## config.mk

```make
export PLATFORM = asap7
export DESIGN_NAME = submodulo_3
export DESIGN_NICKNAME = d
export VERILOG_FILES = /design/src/rtl/submodulo_3.sv
export SDC_FILE = /design/constraint.sdc
export NUM_CORES = 1
export LEC_CHECK = 0
export ABC_CLOCK_PERIOD_IN_PS = 790
export BUFFER_PORTS_ARGS = -buffer_cell BUFx2_ASAP7_75t_R
export CORE_ASPECT_RATIO = 0.6
export CORE_UTILIZATION = 55
export CORNER = WC
export CTS_BUF_LIST = BUFx8_ASAP7_75t_R
export CTS_CLUSTER_DIAMETER = 20
export DETAILED_ROUTE_END_ITERATION = 10
export PLACE_DENSITY = 0.81
export SYNTH_ARGS = -nofsm -noshare
export SYNTH_HDL_FRONTEND = slang
export SYNTH_SLANG_ARGS = --single-unit
```

## constraint.sdc

```tcl
# times in ps, capacitances in fF
create_clock -name clk -period 790 [get_ports clk]
set_input_delay 79 -clock clk [delete_from_list [all_inputs] [get_ports clk]]
set_output_delay 79 -clock clk [all_outputs]
set_load 2 [all_outputs]
```

## src/rtl/submodulo_3.sv

```systemverilog
// Setpoint editor driven by the long-press (A) and short-press (B) flags.
// A long press enters or commits an edit; a short press steps the working value; an idle edit times out.
module submodulo_3 #(
    parameter int WIDTH     = 4,
    parameter int MAX_VAL   = 9,
    parameter int INIT_VAL  = 0,
    parameter int TIMEOUT_T = 20000
) (
    input  logic             clk,
    input  logic             rst,
    input  logic             A,
    input  logic             B,
    output logic             mode,
    output logic [WIDTH-1:0] value,
    output logic [WIDTH-1:0] edit_value,
    output logic             commit,
    output logic             timeout
);

    localparam int TW = $clog2(TIMEOUT_T);

    typedef enum logic [1:0] {
        NORMAL = 2'b00,
        CONFIG = 2'b01,
        COMMIT = 2'b10
    } state_t;

    state_t           r_state;
    logic             r_a_q;
    logic             r_b_q;
    logic [TW-1:0]    r_timer;
    logic             r_mode;
    logic [WIDTH-1:0] r_value;
    logic [WIDTH-1:0] r_edit;
    logic             r_commit;
    logic             r_timeout;

    state_t           w_state_nxt;
    logic [TW-1:0]    w_timer_nxt;
    logic [WIDTH-1:0] w_value_nxt;
    logic [WIDTH-1:0] w_edit_nxt;
    logic             w_commit_nxt;
    logic             w_timeout_nxt;
    logic             w_a_ev;
    logic             w_b_ev;

    // A held high for many cycles must produce a single event.
    assign w_a_ev = A & ~r_a_q;
    assign w_b_ev = B & ~r_b_q;

    always_comb begin
        w_state_nxt   = r_state;
        w_timer_nxt   = r_timer;
        w_value_nxt   = r_value;
        w_edit_nxt    = r_edit;
        w_commit_nxt  = 1'b0;
        w_timeout_nxt = 1'b0;
        case (r_state)
            NORMAL: begin
                if (w_a_ev) begin
                    w_state_nxt = CONFIG;
                    w_edit_nxt  = r_value;
                    w_timer_nxt = '0;
                end
            end
            CONFIG: begin
                if (w_a_ev) begin
                    w_state_nxt = COMMIT;
                end else if (w_b_ev) begin
                    w_edit_nxt  = (r_edit == WIDTH'(MAX_VAL)) ? '0 : r_edit + WIDTH'(1);
                    w_timer_nxt = '0;
                end else if (r_timer == TW'(TIMEOUT_T - 1)) begin
                    w_state_nxt   = NORMAL;
                    w_timeout_nxt = 1'b1;
                    w_edit_nxt    = r_value;
                end else begin
                    w_timer_nxt = r_timer + TW'(1);
                end
            end
            COMMIT: begin
                w_value_nxt  = r_edit;
                w_commit_nxt = 1'b1;
                w_state_nxt  = NORMAL;
            end
            default: begin
                w_state_nxt = NORMAL;
            end
        endcase
    end

    always_ff @(posedge clk) begin
        if (!rst) begin
            r_state   <= NORMAL;
            r_a_q     <= 1'b0;
            r_b_q     <= 1'b0;
            r_timer   <= '0;
            r_mode    <= 1'b0;
            r_value   <= WIDTH'(INIT_VAL);
            r_edit    <= WIDTH'(INIT_VAL);
            r_commit  <= 1'b0;
            r_timeout <= 1'b0;
        end else begin
            r_state   <= w_state_nxt;
            r_a_q     <= A;
            r_b_q     <= B;
            r_timer   <= w_timer_nxt;
            r_mode    <= (w_state_nxt != NORMAL);
            r_value   <= w_value_nxt;
            r_edit    <= w_edit_nxt;
            r_commit  <= w_commit_nxt;
            r_timeout <= w_timeout_nxt;
        end
    end

    assign mode       = r_mode;
    assign value      = r_value;
    assign edit_value = r_edit;
    assign commit     = r_commit;
    assign timeout    = r_timeout;

endmodule

```

==> metrics.log, run 1 <==
INFO  metric status = finished, final reports clean
INFO  metric yosys.cell_count.top_type = INVx1
INFO  metric crit_path_top_delay_cell = AND5x1
INFO  metric gr-total-overflow = 0
INFO  metric flow.area_growth_from_synthesis = 6.631%
INFO  metric clock_tree_from_tritoncts = built
INFO  metric share_seq_of_total_power = between 40 and 50%
INFO  metric drc = 0
INFO  metric post_synth_fa_ha_maj_area_fraction = 0%
INFO  metric hp-class = in -> reg
INFO  metric final_min_period_over_clock_period = about three fifths
INFO  metric layout.cell_area.non_filler = between 20 and 30 sq um
INFO  metric timing.critical_path.buf_inv = 1
INFO  metric drive_above_1_share = roughly two fifths
INFO  metric synth.top_cells.by_count = 32 x INVx1, 30 x DFFHQNx1, 17 x BUFx2
INFO  metric port-buffer-count = 14
INFO  metric ys_warn_count = 1
INFO  metric synthesis.instances = between 200 and 250
INFO  metric crit_path_start = r_timer[0]$_SDFFE_PN0P_
INFO  metric chipHeight = around 7.4 um
INFO  metric power_frac_clock = between 30% and 40%
INFO  metric fp.dieW = 11.02 um
INFO  metric synth.largest_area_cell = DFFHQNx1
INFO  metric post_synth_num_cell_types = 34
INFO  metric finalHoldViolations = 0
INFO  metric largest_net_degree_at_the_start_of_global_routing = 27
INFO  metric synth-seq-area-share = around 33%
INFO  metric power_switching_share = about a quarter
INFO  metric hold_slack = ~50 ps
INFO  metric numCtsBuffers = 5
INFO  metric slew_viol_final = 0
INFO  metric crit_path_max_fanout = 13
INFO  metric slowest_delay = roughly 120 ps
INFO  metric critPathCaptureType = register
INFO  metric number_of_drc_violations_after_detailed_routing_iteration_0 = 37
INFO  metric avgViaCountPerCell = roughly 7.6
INFO  metric cts.path.max_buffers = 2
INFO  metric drt_pass_1_iters = 4
INFO  metric rr_startpoint = r_timer[0]$_SDFFE_PN0P_
INFO  metric filler_cell_count = about 230
INFO  metric detailed_placement_wirelength_estimate = between 300 and 400 um
INFO  metric holdBufCountCts = 0
INFO  metric synthesis.nets = roughly 220
INFO  metric ff_latch_area = about 8.7 sq um
INFO  metric postSynthRegisterBits = 30
INFO  metric post-cts-setup-buffers = 0
INFO  metric insertedDiodeCount = 0
INFO  metric min-delay-start = B
INFO  metric timing.final.setup_violations = 0
INFO  metric timing.critical_path.max_delay_family = simple AND/OR/NAND/NOR gates
INFO  metric setup_repair_after_global_routing_missed_its_margin = no
INFO  metric design.core.area = between 40 and 50 sq um
INFO  metric cap_violations = 0
INFO  metric leakagePower = between 0.3 and 0.4 uW
INFO  metric maxSlewHeadroom = approximately 29%
INFO  metric worstPathRequired = roughly 840 ps
INFO  metric final_net_count = 225
INFO  metric cells_taking_the_most_area_after_synthesis = DFFHQNx1 33%, OA21x2 6.1%, INVx1 5.2%, OA211x2 5.2%, AND3x1 4.9%
INFO  metric die_area = roughly 82 sq um
INFO  metric power.density_cell_area = approximately 2800 nW/um^2
INFO  metric number_of_global_route_vias_before_repair = ~1700
INFO  metric tritoncts_num_sinks = 30
INFO  metric startpoint_type = register
INFO  metric post_dp_cell_area = about 28 sq um
INFO  metric syn_area_per_cell = about 0.12 sq um
INFO  metric timing_worst_slew_pin_value = roughly 230 ps
INFO  metric pwr-share-comb = 12.8%
INFO  metric simple_gate_share_of_the_synthesized_area = between 20% and 30%
INFO  metric cp.arrival = between 500 and 600 ps
INFO  metric synthDominantCellAreaShare = 32.61%
INFO  metric max_clock_freq = roughly 2.1 GHz
INFO  metric start_util = approximately three fifths
INFO  metric placement_rows = 19
INFO  metric clkTransAtPathRegs = around 21 ps
INFO  metric clk-insertion-delay-late = around 67 ps
INFO  metric post_synth_xor_area_fraction = less than 1%
INFO  metric detailroute.via_count = around 2000
INFO  metric h-tree-depth = 2
INFO  metric timing.final.crit_period = roughly 480 ps
INFO  metric cellInternalPower = 58.79 uW
INFO  metric grtUsageTotal = approximately 7.6%
INFO  metric worst-setup-path-type = reg -> reg
INFO  metric wire_length_of_the_first_global_routing_pass = ~800 um
INFO  metric finalSetupTns = 0 ps
INFO  metric post_cts_resize_count = 0
INFO  metric cts_root_buf = BUFx8
INFO  metric multi_input_comb_area = about 15 sq um
INFO  metric synth_top_flop_cell = DFFHQNx1
INFO  metric fin_clk_skew = ~3.2 ps
INFO  metric global_placement_routability_congestion = between 0.5 and 0.6
INFO  metric netSwitchingPower = 19.69 uW
INFO  metric avgRoutedWirePerCell = around 1.9 um
INFO  metric final_core_utilization = 62.21%
INFO  metric combinational_family_with_the_most_area_after_synthesis = compound AO/OA/AOI/OAI gates
INFO  metric totalWireLength = a little under 500 um
INFO  metric synth-compound-area-share = 28.26%
INFO  metric path_cells = OR4x2, INVx1, AND5x1, OR5x1, AND3x2
INFO  metric post_synth_instance_area = ~27 sq um
INFO  metric irDropWorstVdd = approximately 0.0013 V
INFO  metric detail-route-antenna-nets = 0
INFO  metric io_pins = 15
INFO  metric asyncSetResetFlopFracSynth = 0%
-- area by class of cell --
class                   instances  area share, %
repair buffers                 14          3.568
flip-flops and latches         30          30.58
clock buffers                   5          3.058
clock inverters                 3         0.6626
inverters                      32          4.893
well taps                      38          3.874
multi-input cells             138          53.36
-- logic make-up (layout without fill, tap and decap cells) --
group                     count (synthesis)  count (layout)
AOI/OAI and AO/OA                        57              57
and+or+nand+nor                          80              80
xor gates and xnor gates                  1               1
buffers and inverters                    51              54
DFF                                      30              30
-- sequential cells by signal, indices dropped and copies added (netlist names) --
signal and count:
r_timer 15, commit 1, edit_value 4, mode 1
r_b_q 1, r_a_q 1, value 4, timeout 1
r_state 2
-- final timing paths --
| check | to | slack (ps) | depth (start not counted) |
|---|---|---|---|
| worst max-delay path | r_timer[14]$_SDFFE_PN0P_ | 315 | 5 |
| worst min-delay path | r_b_q$_SDFF_PN0_ | 49 | 2 |
| worst max register to register | r_timer[14]$_SDFFE_PN0P_ | 315 | 5 |
| worst min register to register | edit_value[2]$_SDFFE_PN0P_ | 108 | 1 |
-- power groups by stage --
stage	clock network, uW	logic [uW]	registers (uW)
after floorplan	0	8.91	38.7
after global placement	0	9.87	38.9
after detailed placement	0	10.0	38.9
after CTS	31.2	10.1	37.8
after global routing	32.4	10.5	37.8
final	31.0	10.1	37.8
-- metrics by stage --
| stage | cells | setup slack [ps] | power (uW) |
|---|---|---|---|
| 2_1_floorplan | 219 | 343.5 | 47.63 |
| 3_3_place_gp | 252 | 326.2 | 48.75 |
| 3_5_place_dp | 252 | 315.0 | 48.92 |
| 4_1_cts | 260 | 317.5 | 79.00 |
| 5_1_grt | 260 | 297.8 | 80.74 |
| 6_report | 260 | 314.6 | 78.84 |
-- cell usage in the layout (no fill, tap or decap), types with 4 or more instances in the layout --
cell and instances:
BUFx2 14, BUFx8 5, AND3x1 15, INVx1 32, AND2x2 14, OA21x2 16
DFFHQNx1 30, OR4x1 6, NOR2x1 11, OA211x2 12, NAND2x1 4, OR3x1 11
AO21x1 5, AND4x1 4, OR2x2 4
-- metal layers --
layer,track usage (%),up-vias,wire length [um]
M1,-,771,-
M2,20.58,1028,219
M3,11.74,156,196
M4,3.580,20,67
M5,1.931,0,9
M6,0,0,0
M7,0,-,0
Power figures use the tool's default switching activity.
==> run 2: changes to the inputs <==
--- a/config.mk
+++ b/config.mk
@@ -5,7 +5,7 @@
 export SDC_FILE = /design/constraint.sdc
 export NUM_CORES = 1
 export LEC_CHECK = 0
-export ABC_CLOCK_PERIOD_IN_PS = 790
+export ABC_CLOCK_PERIOD_IN_PS = 498
 export BUFFER_PORTS_ARGS = -buffer_cell BUFx2_ASAP7_75t_R
 export CORE_ASPECT_RATIO = 0.6
 export CORE_UTILIZATION = 55
==> constraint.sdc (replaced) <==
# times in ps, capacitances in fF
create_clock -name clk -period 498 [get_ports clk]
set_input_delay 49.8 -clock clk [delete_from_list [all_inputs] [get_ports clk]]
set_output_delay 49.8 -clock clk [all_outputs]
set_load 2 [all_outputs]
==> metrics.log, run 2 (synthesis gave the netlist of run 1 again) <==
INFO  metric clkTransAtPathRegs = 20 ps (was 21 ps)
INFO  metric m3_wl_post_dr = 191 um (was 196 um)
INFO  metric setup_repair_after_global_routing_missed_its_margin = no (unchanged)
INFO  metric avgRoutedWirePerCell = 1.897 um (was 1.888 um)
INFO  metric placed_cells = 255 (was 252)
INFO  metric worstPathRequired = 545 ps (was 838 ps)
INFO  metric flow.area_growth_from_synthesis = 7.772% (was 6.631%)
INFO  metric filler_cell_count = 222 (was 234)
INFO  metric top_signal_layer_used = M5 (unchanged)
INFO  metric worst_setup_timing_slack_at_the_placement_stage = 32.78 ps (was 315.0 ps)
INFO  metric detail-route-antenna-nets = 0 (unchanged)
INFO  metric die_area = 81.63 sq um (unchanged)
INFO  metric io_pins = 15 (unchanged)
INFO  metric largest_net_degree_at_the_start_of_global_routing = 27 (unchanged)
INFO  metric final_net_count = 228 (was 225)
INFO  metric critPathCaptureType = register (unchanged)
INFO  metric port-buffer-count = 14 (unchanged)
INFO  metric clock_tree_from_tritoncts = built (unchanged)
INFO  metric top_register = r_timer (unchanged)
INFO  metric start_util = 58.34% (unchanged)
INFO  metric chipHeight = 7.410 um (unchanged)
INFO  metric number_of_global_route_vias_before_repair = 1693 (was 1717)
INFO  metric timing.final.setup_violations = 0 (unchanged)
INFO  metric hold_slack = 18.72 ps (was 48.96 ps)
INFO  metric leakagePower = 0.3709 uW (was 0.3644 uW)
INFO  metric cellInternalPower = 97.96 uW (was 58.79 uW)
INFO  metric cap_violations = 0 (unchanged)
INFO  metric gr-total-overflow = 0 (unchanged)
INFO  metric drt_pass_1_iters = 5 (was 4)
INFO  metric startpoint_type = register (unchanged)
INFO  metric fp.dieW = 11.02 um (unchanged)
INFO  metric timing.final.crit_period = 466.3 ps (was 475.4 ps)
INFO  metric pwr-share-comb = 12.6% (was 12.8%)
INFO  metric cp.arrival = 514 ps (was 523 ps)
INFO  metric netSwitchingPower = 30.44 uW (was 19.69 uW)
INFO  metric cts.path.max_buffers = 2 (unchanged)
INFO  metric finalSetupTns = 0 ps (unchanged)
INFO  metric fin_clk_skew = 2.784 ps (was 3.218 ps)
INFO  metric largest_register_ff_count = 15 (unchanged)
INFO  metric power_switching_share = 23.64% (was 24.97%)
INFO  metric highest_count_cells_in_the_layout_ignoring_fill_and_taps = 33 x INVx1, 30 x DFFHQNx1, 17 x BUFx2, 16 x OA21x2, 15 x AND3x1 (was 32 x INVx1, 30 x DFFHQNx1, 16 x OA21x2, 15 x AND3x1)
INFO  metric h-tree-depth = 2 (unchanged)
INFO  metric numCtsBuffers = 5 (unchanged)
INFO  metric design.core.area = 45.99 sq um (unchanged)
INFO  metric avgViaCountPerCell = 7.665 (was 7.596)
INFO  metric wl_m2 = 217 um (was 219 um)
INFO  metric post_cts_resize_count = 0 (unchanged)
INFO  metric number_of_drc_violations_after_detailed_routing_iteration_0 = 61 (was 37)
INFO  metric max_clock_freq = 2.145 GHz (was 2.103 GHz)
INFO  metric detailroute.via_count = 2016 (was 1975)
INFO  metric m4_wirelength = 79 um (was 67 um)
INFO  metric final-instance-count-excl-fill = 263 (was 260)
INFO  metric slew_viol_final = 0 (unchanged)
INFO  metric status = finished, final reports clean (unchanged)
INFO  metric design_power_total = 128.8 uW (was 78.84 uW)
INFO  metric worst-setup-path-type = reg -> reg (unchanged)
INFO  metric power.density_cell_area = 4454 nW/um^2 (was 2756 nW/um^2)
INFO  metric holdBufCountCts = 0 (unchanged)
INFO  metric mostFrequentLayoutCell = INVx1 (unchanged)
INFO  metric timing_worst_slew_pin_value = 230.2 ps (was 228.5 ps)
INFO  metric detailed_placement_wirelength_estimate = 353.8 um (was 356.4 um)
INFO  metric final_min_period_over_clock_period = 93.63% (was 60.18%)
INFO  metric clk-insertion-delay-late = 66 ps (was 67 ps)
INFO  metric placement_rows = 19 (unchanged)
INFO  metric power_frac_clock = 41.0% (was 39.3%)
INFO  metric hp-class = in -> reg (unchanged)
INFO  metric crit_path_start = r_state[0]$_SDFF_PN0_ (was r_timer[0]$_SDFFE_PN0P_)
INFO  metric cts_root_buf = BUFx8 (unchanged)
INFO  metric crit_path_max_fanout = 13 (unchanged)
INFO  metric rr_startpoint = r_state[0]$_SDFF_PN0_ (was r_timer[0]$_SDFFE_PN0P_)
INFO  metric finalHoldViolations = 0 (unchanged)
INFO  metric wire_length_of_the_first_global_routing_pass = 807 um (unchanged)
INFO  metric min-delay-start = B (unchanged)
INFO  metric maxSlewHeadroom = 28.05% (was 28.59%)
INFO  metric setup_slack = 31.72 ps (was 314.6 ps)
INFO  metric drive_above_1_share = 38.67% (was 38.29%)
INFO  metric insertedDiodeCount = 0 (unchanged)
INFO  metric drc = 0 (unchanged)
INFO  metric tritoncts_num_sinks = 30 (unchanged)
INFO  metric share_seq_of_total_power = 46.4% (was 47.9%)
INFO  metric irDropWorstVdd = 0.001777 V (was 0.001256 V)
INFO  metric global_placement_routability_congestion = 0.5787 (was 0.5407)
INFO  metric post-cts-setup-buffers = 0 (unchanged)
INFO  metric grtUsageTotal = 7.725% (was 7.634%)
INFO  metric totalWireLength = 499 um (was 491 um)
run 2: cell count changes in the layout (fill, tap and decap cells not counted), sizes merged:
cell,previous run,this run
INV,35,34
BUF,19,23
run 2: final cells by class:
type / count / area (sq um) / area share (%)
Timing Repair Buffer: 17 / 1.239 / 4.286
Clock buffer: 6 / 1.050 / 3.631
Tap cell: 38 / 1.108 / 3.833
Inverter: 32 / 1.400 / 4.841
Clock inverter: 2 / 0.1021 / 0.3530
Multi-Input combinational cell: 138 / 15.27 / 52.80
Sequential cell: 30 / 8.748 / 30.26
run 2: layer usage:
metal | up-vias | GRT usage (%)
M5 | 0 | 2.236
M4 | 19 | 3.041
M2 | 1046 | 21.67
M3 | 174 | 11.44
M1 | 777 | -
M7 | - | 0
M6 | 0 | 0
run 2: path summary, 6_finish.rpt:
check                               end  slack [ps]  cells after the start
min reg2reg  edit_value[0]$_SDFFE_PN0P_         108                      1
max            r_timer[10]$_SDFFE_PN0P_          32                      5
min                    r_b_q$_SDFF_PN0_          19                      2
max reg2reg    r_timer[10]$_SDFFE_PN0P_          32                      5
run 2: power groups by stage:
stage | registers, uW | logic, uW | clock network, uW
6_report | 59.8 | 16.2 | 52.7
5_1_grt | 59.8 | 16.9 | 55.5
4_1_cts | 59.8 | 16.1 | 53.1
3_5_place_dp | 61.6 | 16.0 | 0
3_3_place_gp | 61.5 | 16.0 | 0
2_1_floorplan | 61.4 | 14.0 | 0
run 2: metrics by stage:
| step | cell area [sq um] | util [%] |
|---|---|---|
| after detailed placement | 27.76 | 60.37 |
| after CTS | 28.91 | 62.87 |
| after global routing | 28.91 | 62.87 |
| final | 28.91 | 62.87 |
| after floorplan | 26.83 | - |
| after global placement | 27.76 | 60.37 |
run 2: critical path: stages, from the launching register on:
cell and delay (ps):
DFFHQNx1 107, AND3x1 54, NOR2x1 46, AND5x1 132, AO211x2 69, OA211x2 38
